[config.mk]
export PLATFORM = ihp-sg13g2
export DESIGN_NAME = writeback_stage
export DESIGN_NICKNAME = d
export VERILOG_FILES = /design/src/rtl/writeback_stage.sv
export SDC_FILE = /design/constraint.sdc
export NUM_CORES = 1
export LEC_CHECK = 0
export BUFFER_PORTS_ARGS = -buffer_cell sg13g2_buf_4
export CAP_MARGIN = 20
export CORE_UTILIZATION = 40
export DETAILED_ROUTE_END_ITERATION = 12
export PLACE_DENSITY = 0.56
export SLEW_MARGIN = 25
export SYNTH_ARGS = -nofsm -noshare
export SYNTH_HDL_FRONTEND = slang
export SYNTH_SLANG_ARGS = --single-unit
[constraint.sdc]
create_clock -name clk -period 9.37 [get_ports clk]
set_clock_uncertainty 0.15 [all_clocks]
set_input_delay 1.4055 -clock clk [delete_from_list [all_inputs] [get_ports clk]]
set_output_delay 1.4055 -clock clk [all_outputs]
set_load 0.01 [all_outputs]
[src/rtl/writeback_stage.sv]
// writeback_stage: final pipeline stage. Holds the MEM/WB register, selects the
// writeback value, owns the register file with bypassing read ports, drives the
// forwarding bus to execute, and tracks the retired count and HALT state.
module writeback_stage #(
    parameter int NREGS = 8,
    parameter int DW    = 16,
    parameter int PCW   = 9
) (
    input  logic                     clk,
    input  logic                     reset,
    input  logic                     stall,
    input  logic                     valid_in,
    input  logic [DW-1:0]            alu_in,
    input  logic [PCW-1:0]           pc1_in,
    input  logic [1:0]               wb_sel_in,
    input  logic                     wb_en_in,
    input  logic [$clog2(NREGS)-1:0] wb_reg_in,
    input  logic                     halt_in,
    input  logic [DW-1:0]            mem_rdata,
    input  logic [$clog2(NREGS)-1:0] rd_addr_a,
    input  logic [$clog2(NREGS)-1:0] rd_addr_b,
    output logic [DW-1:0]            rd_data_a,
    output logic [DW-1:0]            rd_data_b,
    output logic                     fwd_valid,
    output logic [$clog2(NREGS)-1:0] fwd_reg,
    output logic [DW-1:0]            fwd_data,
    output logic [15:0]              retired,
    output logic                     halted
);

    localparam int AW = $clog2(NREGS);

    // MEM/WB pipeline register
    logic           wb_valid_q, wb_valid_d;
    logic [DW-1:0]  wb_alu_q,   wb_alu_d;
    logic [PCW-1:0] wb_pc1_q,   wb_pc1_d;
    logic [1:0]     wb_sel_q,   wb_sel_d;
    logic           wb_en_q,    wb_en_d;
    logic [AW-1:0]  wb_reg_q,   wb_reg_d;
    logic           wb_halt_q,  wb_halt_d;

    // Architectural state
    logic [DW-1:0]  rf_q [NREGS];
    logic [15:0]    retired_q, retired_d;
    logic           halted_q,  halted_d;

    logic           commit;
    logic           rf_we;
    logic [DW-1:0]  wb_data;

    // An instruction leaves WB only when not stalled and the machine is live;
    // a stalled instruction therefore commits exactly once, when stall drops.
    assign commit = wb_valid_q & ~stall & ~halted_q;
    assign rf_we  = commit & wb_en_q & ~wb_halt_q;

    // Writeback value select; load data arrives unregistered, aligned to WB.
    always_comb begin
        wb_data = '0;
        case (wb_sel_q)
            2'b00:   wb_data = mem_rdata;
            2'b01:   wb_data = wb_alu_q;
            2'b10:   wb_data = {{(DW-PCW){1'b0}}, wb_pc1_q};
            default: wb_data = '0;
        endcase
    end

    // Next-state for the pipeline register: capture when not stalled, else hold.
    always_comb begin
        wb_valid_d = wb_valid_q;
        wb_alu_d   = wb_alu_q;
        wb_pc1_d   = wb_pc1_q;
        wb_sel_d   = wb_sel_q;
        wb_en_d    = wb_en_q;
        wb_reg_d   = wb_reg_q;
        wb_halt_d  = wb_halt_q;
        if (!stall) begin
            wb_valid_d = valid_in;
            wb_alu_d   = alu_in;
            wb_pc1_d   = pc1_in;
            wb_sel_d   = wb_sel_in;
            wb_en_d    = wb_en_in;
            wb_reg_d   = wb_reg_in;
            wb_halt_d  = halt_in;
        end
    end

    // Next-state for retired count (wraps) and the sticky halted flag.
    always_comb begin
        retired_d = retired_q;
        halted_d  = halted_q;
        if (commit) begin
            retired_d = retired_q + 16'd1;
            if (wb_halt_q) begin
                halted_d = 1'b1;
            end
        end
    end

    // Pipeline register, counter and halt flag state update.
    always_ff @(posedge clk or posedge reset) begin
        if (reset) begin
            wb_valid_q <= 1'b0;
            wb_alu_q   <= '0;
            wb_pc1_q   <= '0;
            wb_sel_q   <= '0;
            wb_en_q    <= 1'b0;
            wb_reg_q   <= '0;
            wb_halt_q  <= 1'b0;
            retired_q  <= '0;
            halted_q   <= 1'b0;
        end else begin
            wb_valid_q <= wb_valid_d;
            wb_alu_q   <= wb_alu_d;
            wb_pc1_q   <= wb_pc1_d;
            wb_sel_q   <= wb_sel_d;
            wb_en_q    <= wb_en_d;
            wb_reg_q   <= wb_reg_d;
            wb_halt_q  <= wb_halt_d;
            retired_q  <= retired_d;
            halted_q   <= halted_d;
        end
    end

    // Register file: cleared on reset, one committing write per edge; R0 is ordinary.
    always_ff @(posedge clk or posedge reset) begin
        if (reset) begin
            for (int i = 0; i < NREGS; i++) begin
                rf_q[i] <= '0;
            end
        end else if (rf_we) begin
            rf_q[wb_reg_q] <= wb_data;
        end
    end

    // Read ports with write-through bypass so a committing value is visible this cycle.
    always_comb begin
        rd_data_a = rf_q[rd_addr_a];
        rd_data_b = rf_q[rd_addr_b];
        if (rf_we && (wb_reg_q == rd_addr_a)) begin
            rd_data_a = wb_data;
        end
        if (rf_we && (wb_reg_q == rd_addr_b)) begin
            rd_data_b = wb_data;
        end
    end

    // Forwarding bus: not gated by stall so execute can consume a held result;
    // payload is zeroed whenever it carries nothing.
    always_comb begin
        fwd_valid = wb_valid_q & wb_en_q & ~wb_halt_q & ~halted_q;
        fwd_reg   = '0;
        fwd_data  = '0;
        if (fwd_valid) begin
            fwd_reg  = wb_reg_q;
            fwd_data = wb_data;
        end
    end

    assign retired = retired_q;
    assign halted  = halted_q;

endmodule
[Word level (Yosys, flattened, before mapping)]
Cells that the tools add are included.
Word-level totals
  register bits: 178
  input bits: 58
  output and inout port bits: 69
  logic and storage cells: 58
Operators by class
  $add $sub $neg: 1
  multiplexer cells: 14
  $lt $le $gt $ge: 4
  bitwise operators: 13
  reductions and logical operators: 5
  equality and inequality tests: 4
Operator list (number)
  128-bit bitwise mux: 1
  16-bit two-way mux: 8
  16-bit binary-select mux with 3-bit select: 2
  16-bit demux with 3-bit select: 1
  16-bit one-hot mux with 3 select lines: 1
  16-bit by 1-bit adder with 16-bit output, second input constant: 1
  4-bit >= comparator, second input constant: 3
  3-bit inverter with 4-bit output: 3
  1-bit AND: 7
  3-bit == test: 2
  4-bit by 1-bit < comparator with 1-bit output, second input constant: 1
  1-bit logical AND: 3
  3-bit two-way mux: 1
  1-bit inverter: 3
  2-bit by 1-bit == test with 1-bit output, second input constant: 1
  2-bit == test, second input constant: 1
  2-bit logical NOT: 1
  2-bit AND reduction: 1

[Longest topological paths before layout]
Gate-level depths: netlist of the first run.
  depth after elaboration: 7
  depth in mapped cells: 7
  depth with buffers taken out: 5

[Least setup slack after synthesis of the first run]
Ideal clock, no wire load.
  path kind: in2out
  from: input port rd_addr_a[2]
  to: output port rd_data_a[10]
  required time: 7815 ps
  cell stages on the path: 5
  buffers on the path: 2
  arrival: 2185 ps
  path slack: 5629 ps
  cells stage by stage: buf_2 > buf_2 > mux4_1 > mux2_1 > mux2_1
On the way
  longest elaborated chain between the ends: 5
  elaborated cells on any way between the ends: 7
  those cells by class: eq/ne (1); mux (4); bitwise (1); reduce/logical (1)
Ends and longest elaborated chain
  from (decl): line 20  | input logic [$clog2(NREGS)-1:0] rd_addr_a,
  3-bit inverter with 4-bit output (implied by the code): line 137  | rd_data_a = rf_q[rd_addr_a];
  16-bit binary-select mux with 3-bit select: line 137
  16-bit two-way mux (implied by the code) (2 in a row): line 137
  16-bit two-way mux *: line 139  | if (rf_we && (wb_reg_q == rd_addr_a)) begin
  to (decl): line 22  | output logic [DW-1:0] rd_data_a,
Every way passes the cells marked *; elsewhere a longest branch is shown, timed or not. The select of a mux whose other input is x is not followed.

[Worst setup path in the final report of the first run]
  from: input port rd_addr_b[1]
  to: output port rd_data_b[5]
On the way
  longest elaborated chain between the ends: 5
  elaborated cells on any way between the ends: 7
  those cells by class: eq/ne (1); mux (4); bitwise (1); reduce/logical (1)
Ends and longest elaborated chain
  from (decl): line 21  | input logic [$clog2(NREGS)-1:0] rd_addr_b,
  3-bit inverter with 4-bit output (implied by the code): line 138  | rd_data_b = rf_q[rd_addr_b];
  16-bit binary-select mux with 3-bit select: line 138
  16-bit two-way mux (implied by the code) (2 in a row): line 138
  16-bit two-way mux *: line 142  | if (rf_we && (wb_reg_q == rd_addr_b)) begin
  to (decl): line 23  | output logic [DW-1:0] rd_data_b,
Marks and branches as above.

==> out/qor.csv, run 1 <==
stage;metric;value;unit
power;Max VDD drop;0.829;mV
setup_path;Critical Path Sink;rd_data_b[5];
logic_synthesis;top cells by area, synth;dfrbpq_1 49%, mux2_1 19%, mux4_1 14%;
setup_path;Worst EP arrival;2.90;ns
setup_path;CP required;7.81;ns
worst_hold_path;HP Class;reg -> reg;
floorplan;core footprint;43900;sq um
setup_path;Worst path slowest cell;buf_1;
floorplan;initial core utilization;40.9;%
setup_path;critical path fanouts, max;8;
logic_synthesis;register area share after synthesis;48.6;%
timing;setup TNS;0;ns
global_route;vias in the first global route;7353;
logic_synthesis;top-count cell post-synth;mux2_1;
setup_path;Worst R2R Start;halted$_DFFE_PP0P_;
clock_network;H-tree levels;5;
clock_network;CTS tree;built;
logic_synthesis;Synth Instances;740;
place;Detailed Place HPWL;29900;microns
logic_synthesis;synth unique cells;32;
detailed_routing;DRC;0;
logic_synthesis;yosys warns;1;
timing;Final setup violation count;0;
cells_and_area;share of cells above drive strength 1;19.6;%
power;Lkg Pwr;1600;nW
setup_path;Critical Path Sink Type;output pin;
setup_path;worst r2r dst;rf_q[7]$_DFFE_PP0P_;
floorplan;I/O pin count;127;
clock_network;hold_buf cts;0;
global_route;gr ovfl total;0;
cells_and_area;final net count;989;
power;pwr/cell area;99.1;nW/um^2
setup_path;total stage count of the critical path;7;
logic_synthesis;cell type with the largest total area after synthesis;dfrbpq_1;
setup_path;CP delay by family, top;buffers and inverters;
floorplan;number of core rows;55;
setup_path;reg2reg setup slack;7.10;ns
detailed_routing;detailed-route via count;6551;
clock_network;clk buf depth;3;
timing;Slew Limit Fails;0;
cells_and_area;antenna cell count;0;
logic_synthesis;Yosys reg bits;178;
clock_network;Post-CTS Repair Setup Buffers;0;
clock_network;Clock Sinks;178;
clock_network;clock-pin slew on the worst setup and hold paths;0.03;ns
cells_and_area;Fillers;2412;
logic_synthesis;prevailing post-synth register cell;dfrbpq_1;
setup_path;depth of the worst register-to-register path;6;
detailed_routing;Antenna Violating Nets Remaining;0;
place;RePlAce Congestion;0.574;
clock_network;CTS root buf;buf_8;
run;Max-cap violations;0;
place;dpl ws;4.90;ns
timing;Final Worst Setup Slack;4.92;ns
logic_synthesis;synthesized net count;798;
cells_and_area;Post-Route Utilization;47.5;%
timing;Max Clk Rate;225;MHz
place;Placed Area;19300;sq um
floorplan;chip height;247;microns
status;status;complete, but fails checks;
detailed_routing;Wirelength per Cell;40.5;microns
cells_and_area;Area growth, synth to finish;16.2;%
detailed_routing;drt pass-1 iters;4;
floorplan;Die X;247;microns
timing;Rel. slew slack;66.3;%
logic_synthesis;Mean Syn Cell Area;24.3;sq um
detailed_routing;drt initial violations;339;
setup_path;Setup crit start;rd_addr_b[1];
floorplan;tap cells;0;
setup_path;Setup crit start kind;input pin;
global_route;antenna violations before repair;0;
status;failing checks;max-fanout violations;
clock_network;CTS Buf Count;49;
logic_synthesis;Yosys top cell area share;48.6;%
clock_network;cts repair resizes;0;
logic_synthesis;Netlist Area Pre-Place;18000;sq um
setup_path;CP Class;in -> out;
global_route;GRT Overall Usage;8.38;%
cells_and_area;final instance area;20900;sq um
timing;pins over their fanout limit;1;
timing;RSZ-0062 raised after global routing;no;
setup_path;slowest stage delay, CP;0.40;ns
timing;final hold violation count;0;
timing;Worst-Margin Slew;0.844;ns
timing;Tmin final;4.45;ns
place;Buffers on Ports;126;
setup_path;crit-path cells;buf_4 -> buf_1 -> buf_1 -> mux4_1 -> mux2_1 -> mux2_1 -> buf_4;
floorplan;full die area;60900;sq um
global_route;first-pass GRT wire length;57700;microns
clock_network;Clk Latency, worst-skew pair;0.37;ns
setup_path;Buf/Inv on CP;4;
global_route;pin count of the biggest net entering global routing;17;
detailed_routing;overall routed net length;38200;microns
logic_synthesis;synth cell count leaders;189 x mux2_1, 178 x dfrbpq_1, 64 x mux4_1, 52 x a21oi_1, 48 x nor2_1;
cells_and_area;FF+latch area;8720;sq um
timing;Final period util;47.5;%
detailed_routing;Via density;6.95;
cells_and_area;Multi-input gate area;8010;sq um
## final cells by class
class                   instances  area share (%)
flip-flops and latches        178            41.8
multi-input cells             476            38.4
repair buffers                222            12.1
clock buffers                  49            7.21
clock inverters                14           0.365
inverters                       4           0.139
## cell families after synthesis
group	count (synthesis)	synth area share [%]
mux	253	32.7
compound gates	70	3.72
flops	178	48.6
xor+xnor	22	1.78
simple gates	131	6.43
buf+inv	86	6.84
## cells in the final DEF, fill, tap and decap left out, drive strengths merged
master,n
nor3,12
nor4,3
mux4,64
and4,3
o21ai,9
buf,271
mux2,189
nand4,10
nand3b,2
and2,2
nor2b,10
a21o,9
a21oi,52
xor2,3
inv,18
nor2,48
nand2,24
dfrbpq,178
xnor2,19
nand2b,13
nand3,4
## where the power goes
| group | switching (mW) | internal, mW |
|---|---|---|
| clock | 0.251 | 0.511 |
| combinational | 0.0850 | 0.105 |
| sequential | 0.0278 | 1.09 |
| total | 0.364 | 1.70 |
## routing by layer
metal   GRT usage [%]  up-vias  wire length (microns)
Metal3           14.7       74                  18800
Metal2           19.1     3174                  18900
Metal1              -     3301                      -
Metal4          0.164        2                    509
Metal5              0        -                      4
## worst register-to-register path: stages, from the launching register on
cell and delay [ns]:
dfrbpq_1 0.21, nand2b_1 0.27, nor4_1 0.75, buf_1 0.40
buf_1 0.24, nor2_1 0.07, a21oi_1 0.07
## flip-flops by register name (all words and copies together), names as in the netlist
register	flops
rf_q	128
wb_reg_q	3
wb_pc1_q	9
wb_halt_q	1
wb_valid_q	1
wb_sel_q	2
retired	16
wb_alu_q	16
halted	1
wb_en_q	1
## how the worst min path moves through the flow
stage / startpoint / to / cells after the start
after floorplan: rf_q[48]$_DFFE_PP0P_ / rf_q[48]$_DFFE_PP0P_ / 2
after global placement: retired[15]$_DFFE_PP0P_ / retired[15]$_DFFE_PP0P_ / 1
after detailed placement: rf_q[55]$_DFFE_PP0P_ / rf_q[55]$_DFFE_PP0P_ / 2
after CTS: retired[15]$_DFFE_PP0P_ / retired[15]$_DFFE_PP0P_ / 1
after global routing: retired[15]$_DFFE_PP0P_ / retired[15]$_DFFE_PP0P_ / 1
final: rf_q[52]$_DFFE_PP0P_ / rf_q[52]$_DFFE_PP0P_ / 2
## per-stage QoR
step	cells	power [mW]	hold slack (ns)
2_1_floorplan	740	1.26	0.122
3_3_place_gp	880	1.31	0.132
3_5_place_dp	880	1.31	0.140
4_1_cts	943	2.07	0.144
5_1_grt	943	2.13	0.158
6_report	943	2.07	0.146
Power figures use the tool's default switching activity.
==> run 2, diff against run 1 <==
- ABC_AREA: not set -> 1
- PLACE_DENSITY: 0.56 -> 0.59
- clock period: 9.37 -> 3.78 ns (I/O delays scaled with it)
==> out/qor.csv, run 2 <==
stage;metric;value;unit
global_route;GRT Overall Usage;9.65;%
status;failing checks;max-fanout violations;
clock_network;Clock Sinks;178;
clock_network;cts repair resizes;0;
logic_synthesis;Netlist Area Pre-Place;17700;sq um
logic_synthesis;register area share after synthesis;49.1;%
timing;Worst-Margin Slew;0.574;ns
place;Buffers on Ports;126;
floorplan;full die area;60300;sq um
detailed_routing;Wirelength per Cell;30.1;microns
power;pwr/cell area;250;nW/um^2
logic_synthesis;synth cell count leaders;240 x o21ai_1, 198 x nand2_1, 187 x a21oi_1, 178 x dfrbpq_1, 92 x inv_1;
logic_synthesis;Mean Syn Cell Area;14.5;sq um
logic_synthesis;prevailing post-synth register cell;dfrbpq_1;
setup_path;Worst EP arrival;2.14;ns
cells_and_area;antenna cell count;0;
cells_and_area;max FFs per register;128;
place;dpl ws;0.978;ns
global_route;antenna violations before repair;0;
setup_path;critical path fanouts, max;8;
worst_hold_path;HP Class;reg -> reg;
logic_synthesis;Yosys reg bits;178;
cells_and_area;post-route insts no fill;1465;
power;Max VDD drop;7.98;mV
timing;Final Worst Setup Slack;0.926;ns
timing;Max Clk Rate;350;MHz
cells_and_area;register bank with the most flops;rf_q;
cells_and_area;final net count;1511;
clock_network;hold_buf cts;0;
global_route;pin count of the biggest net entering global routing;17;
logic_synthesis;top cells by area, synth;dfrbpq_1 49%, o21ai_1 12%, a21oi_1 9.6%;
floorplan;number of core rows;55;
timing;pins over their fanout limit;1;
timing;Slew Limit Fails;0;
run;Max-cap violations;0;
power;Power Total;5.36;mW
timing;Rel. slew slack;77.1;%
status;status;complete, but fails checks;
clock_network;Post-CTS Repair Setup Buffers;0;
detailed_routing;DRC;0;
detailed_routing;drt pass-1 iters;5;
logic_synthesis;top-count cell post-synth;o21ai_1;
cells_and_area;Area growth, synth to finish;21.0;%
logic_synthesis;Yosys top cell area share;49.1;%
clock_network;CTS tree;built;
place;Detailed Place HPWL;34400;microns
setup_path;Critical Path Sink Type;output pin;
timing;RSZ-0062 raised after global routing;no;
setup_path;Setup crit start kind;input pin;
detailed_routing;Via density;6.40;
clock_network;clk buf depth;3;
clock_network;Clk Latency, worst-skew pair;0.38;ns
detailed_routing;drt initial violations;694;
timing;Tmin final;2.85;ns
timing;Final period util;75.5;%
floorplan;chip height;246;microns
timing;final hold violation count;0;
cells_and_area;most frequent cells in the layout;240 x o21ai_1, 198 x nand2_1, 187 x a21oi_1;
global_route;gr ovfl total;0;
clock_network;clock-pin slew on the worst setup and hold paths;0.03;ns
cells_and_area;share of cells above drive strength 1;13.0;%
global_route;vias in the first global route;9374;
floorplan;initial core utilization;40.6;%
floorplan;Die X;246;microns
detailed_routing;Antenna Violating Nets Remaining;0;
place;RePlAce Congestion;0.570;
logic_synthesis;cell type with the largest total area after synthesis;dfrbpq_1;
clock_network;CTS root buf;buf_8;
floorplan;tap cells;0;
global_route;first-pass GRT wire length;67100;microns
setup_path;CP Class;in -> out;
cells_and_area;commonest non-fill, non-tap cell in the layout;o21ai_1;
clock_network;H-tree levels;5;
clock_network;CTS Buf Count;49;
power;Lkg Pwr;1510;nW
timing;setup TNS;0;ns
logic_synthesis;synth unique cells;26;
floorplan;core footprint;43700;sq um
place;Placed Cells;1402;
logic_synthesis;yosys warns;1;
logic_synthesis;synthesized net count;1281;
timing;Final setup violation count;0;
detailed_routing;detailed-route via count;9370;
detailed_routing;overall routed net length;44000;microns
floorplan;I/O pin count;127;
setup_path;CP required;3.06;ns
logic_synthesis;Synth Instances;1223;
==> run 2: changes by cell type after synthesis, moves of 64 or more <==
cell,before,now
o21ai_1,9,240
a21oi_1,52,187
mux2_1,189,27
nand2_1,23,198
buf_1,11,77
mux4_1,64,0
inv_1,2,92
==> run 2: metal layers <==
metal	track usage [%]	routed length [microns]	part of all wire, %	up-vias
Metal5	0	19	0.043	-
Metal4	0.129	1470	3.3	2
Metal3	16.1	20700	47	206
Metal2	23.1	21900	50	4430
Metal1	-	-	-	4732
==> run 2: area by class of cell <==
class                      instances  area, sq um
sequential                       178         8720
inverter                          94          521
timing repair buffer             288         3010
clock inverter                    14         76.2
fill                            2634        22200
multi-input combinational        842         7640
clock buffer                      49         1500
==> run 2: power by group <==
group	switching (mW)	total [mW]	internal (mW)
registers	0.0983	2.89	2.79
logic	0.335	0.577	0.242
clock network	0.629	1.90	1.27
==> run 2: critical path, stage by stage <==
cell     delay, ns
buf_4         0.06
inv_1         0.05
buf_1         0.19
buf_1         0.19
buf_1         0.20
buf_1         0.19
buf_1         0.19
a21oi_1       0.10
o21ai_1       0.06
o21ai_1       0.07
a22oi_1       0.09
a21oi_1       0.09
buf_4         0.09
==> run 2: metrics by stage <==
| step | cell area (sq um) | util, % | hold slack [ns] |
|---|---|---|---|
| after floorplan | 17700 | - | 0.118 |
| after global placement | 19900 | 45.5 | 0.129 |
| after detailed placement | 19900 | 45.5 | 0.131 |
| after CTS | 21500 | 49.1 | 0.140 |
| after global routing | 21500 | 49.1 | 0.148 |
| final | 21500 | 49.1 | 0.136 |
==> run 2: kinds of logic (layout without fill, tap and decap cells) <==
kind of cell	Yosys count	in the layout	synth area share, %
muxes	27	27	2.76
and+or+nand+nor	342	342	15.2
buffers and inverters	203	445	7.79
DFF	178	178	49.1
xor gates and xnor gates	11	11	0.900
AOI/OAI and AO/OA	462	462	24.2
==> run 2: worst paths after layout <==
kind | start | end | slack, ns | cells past startpoint
max | rd_addr_b[2] | rd_data_b[11] | 0.93 | 13
max in group asynchronous | reset | wb_pc1_q[5]$_DFFE_PP0N_ | 2.22 | 6
max reg2reg | wb_valid_q$_DFFE_PP0N_ | rf_q[5]$_DFFE_PP0P_ | 1.66 | 10
min | rf_q[102]$_DFFE_PP0P_ | rf_q[102]$_DFFE_PP0P_ | 0.14 | 2
min reg2reg | rf_q[102]$_DFFE_PP0P_ | rf_q[102]$_DFFE_PP0P_ | 0.14 | 2
min in group asynchronous | reset | retired[13]$_DFFE_PP0P_ | 0.46 | 3
==> run 3, diff against run 2 <==
- ABC_AREA: 1 -> 0
- clock period: 3.78 -> 2.3 ns (I/O delays scaled with it)
==> out/qor.csv, run 3 (same netlist as run 1, synthesis figures left out) <==
stage;metric;value;unit
status;status;complete, but fails checks;
status;failing checks;max-fanout violations;
global_route;gr ovfl total;0;
cells_and_area;max FFs per register;128;
timing;Final setup violation count;0;
cells_and_area;share of cells above drive strength 1;20.8;%
floorplan;chip height;247;microns
power;switching share of total power;17.7;%
global_route;GRT Overall Usage;8.30;%
clock_network;CTS Buf Count;49;
place;RePlAce Congestion;0.590;
clock_network;Clock Sinks;178;
setup_path;worst r2r dst;rf_q[2]$_DFFE_PP0P_;
clock_network;clock-pin slew on the worst setup and hold paths;0.03;ns
setup_path;crit-path cells;nand2b_1 -> nor3_2 -> nand4_1 -> buf_2 -> buf_2 -> mux2_1 -> buf_4;
floorplan;core footprint;43900;sq um
power;Power Total;8.47;mW
timing;Final period util;91.8;%
clock_network;clk buf depth;3;
power;Sequential Power Share;53.7;%
timing;Rel. slew slack;68.0;%
detailed_routing;Antenna Violating Nets Remaining;0;
setup_path;Setup crit start kind;flop;
global_route;first-pass GRT wire length;57600;microns
floorplan;I/O pin count;127;
cells_and_area;Area growth, synth to finish;20.6;%
global_route;pin count of the biggest net entering global routing;17;
cells_and_area;commonest non-fill, non-tap cell in the layout;mux2_1;
detailed_routing;drt pass-1 iters;4;
detailed_routing;Via density;6.82;
setup_path;reg2reg setup slack;0.35;ns
power;Max VDD drop;4.83;mV
floorplan;number of core rows;55;
run;Max-cap violations;0;
place;Detailed Place HPWL;29500;microns
clock_network;H-tree levels;5;
power;power share of the clock group;36.8;%
global_route;vias in the first global route;7450;
timing;final hold violation count;0;
setup_path;critical path's most frequent cell;buf_2;
floorplan;tap cells;0;
setup_path;slowest stage delay, CP;0.21;ns
detailed_routing;detailed-route via count;6833;
detailed_routing;drt initial violations;271;
timing;Tmin final;2.11;ns
setup_path;Worst path slowest cell;dfrbpq_1;
global_route;antenna violations before repair;0;
floorplan;initial core utilization;40.9;%
detailed_routing;DRC;0;
cells_and_area;most frequent cells in the layout;189 x mux2_1, 178 x dfrbpq_1, 130 x buf_4;
clock_network;Clk Latency, worst-skew pair;0.37;ns
setup_path;Critical Path Sink;rd_data_b[2];
power;Logic pwr share;9.5;%
setup_path;Worst EP arrival;1.62;ns
clock_network;CTS tree;built;
worst_hold_path;Min-Delay Path Depth;2;
detailed_routing;overall routed net length;38100;microns
setup_path;Setup crit start;wb_halt_q$_DFFE_PP0N_;
setup_path;critical path fanouts, max;6;
timing;RSZ-0062 raised after global routing;no;
cells_and_area;final net count;1048;
setup_path;CP required;1.80;ns
setup_path;Critical Path Sink Type;output pin;
timing;pins over their fanout limit;1;
timing;setup TNS;0;ns
clock_network;CTS root buf;buf_8;
cells_and_area;antenna cell count;0;
power;internal power;6.97;mW
power;pwr/cell area;391;nW/um^2
worst_hold_path;HP Class;in -> reg;
power;Psw;1.50;mW
timing;Max Clk Rate;474;MHz
power;Lkg Pwr;1570;nW
place;Buffers on Ports;126;
detailed_routing;Wirelength per Cell;38.0;microns
floorplan;full die area;60900;sq um
setup_path;depth of the worst register-to-register path;6;
floorplan;Die X;247;microns
cells_and_area;register bank with the most flops;rf_q;
setup_path;CP Class;reg -> out;
setup_path;Worst R2R Start;wb_reg_q[0]$_DFFE_PP0N_;
timing;Slew Limit Fails;0;
timing;Worst-Margin Slew;0.802;ns
-- run 3: cell types whose count changed in the layout (fill, tap and decap cells not counted), moves of 15 or more --
cell | before | now
mux2_1 | 27 | 189
buf_1 | 161 | 102
inv_1 | 105 | 15
nand2_1 | 198 | 23
a21oi_1 | 187 | 51
nor2_1 | 74 | 48
dlygate4sd3_1 | 0 | 32
o21ai_1 | 240 | 9
a22oi_1 | 19 | 0
buf_2 | 1 | 16
nand3_1 | 22 | 4
mux4_1 | 0 | 64
-- run 3: per-layer routing --
layer / vias to the layer above / GRT usage, % / wire length (microns)
Metal5: - / 0 / 0
Metal1: 3421 / - / -
Metal3: 89 / 14.1 / 18400
Metal4: 0 / 0.0214 / 421
Metal2: 3323 / 19.6 / 19300
-- run 3: final cells by class --
type | instances | area (sq um)
Multi-Input combinational cell | 476 | 8010
Clock buffer | 49 | 1500
Inverter | 4 | 30.8
Sequential cell | 178 | 8720
Timing Repair Buffer | 281 | 3320
Clock inverter | 14 | 76.2
Fill cell | 2356 | 22200
-- run 3: timing repair --
action | 4_1_cts | 5_1_grt
endpoints found under the setup margin | 0 | 29
setup buffers | 0 | 5
hold endpoints to repair | 27 | 5
hold buffers | 27 | 5
resized for setup | 0 | 1
-- run 3: worst min-delay path by stage --
stage	to	slack, ns	startpoint
after floorplan	rf_q[48]$_DFFE_PP0P_	0.12	rf_q[48]$_DFFE_PP0P_
after global placement	retired[15]$_DFFE_PP0P_	0.13	retired[15]$_DFFE_PP0P_
after detailed placement	retired[15]$_DFFE_PP0P_	0.14	retired[15]$_DFFE_PP0P_
after CTS	wb_pc1_q[2]$_DFFE_PP0N_	0.0001	pc1_in[2]
after global routing	wb_pc1_q[8]$_DFFE_PP0N_	0.009	pc1_in[8]
final	wb_pc1_q[8]$_DFFE_PP0N_	0.03	pc1_in[8]
-- run 3: per-stage QoR --
step / setup WS, ns / cells / utilization (%) / hold WS (ns) / area (sq um)
final: 0.188 / 1002 / 49.3 / 0.0338 / 21700
after global routing: 0.0161 / 1002 / 49.3 / 0.00897 / 21700
after CTS: 0.0544 / 992 / 49.0 / 0.000120 / 21500
after detailed placement: 0.315 / 902 / 44.4 / 0.137 / 19500
after global placement: 0.347 / 902 / 44.4 / 0.127 / 19500
after floorplan: 0.0593 / 740 / - / 0.122 / 18000
-- run 3: critical path: cells and delay by family, from the launching register on --
| family | cells | cell delay, ns |
|---|---|---|
| and+or+nand+nor | 3 | 0.45 |
| buffers and inverters | 3 | 0.38 |
| DFF | 1 | 0.21 |
| muxes | 1 | 0.20 |
-- run 3: power by group through the flow --
stage	Sequential, mW	Clock (mW)	Combinational [mW]
after floorplan	4.55	0	0.550
after global placement	4.57	0	0.759
after detailed placement	4.58	0	0.774
after CTS	4.55	3.13	0.807
after global routing	4.56	3.27	0.870
final	4.55	3.12	0.807
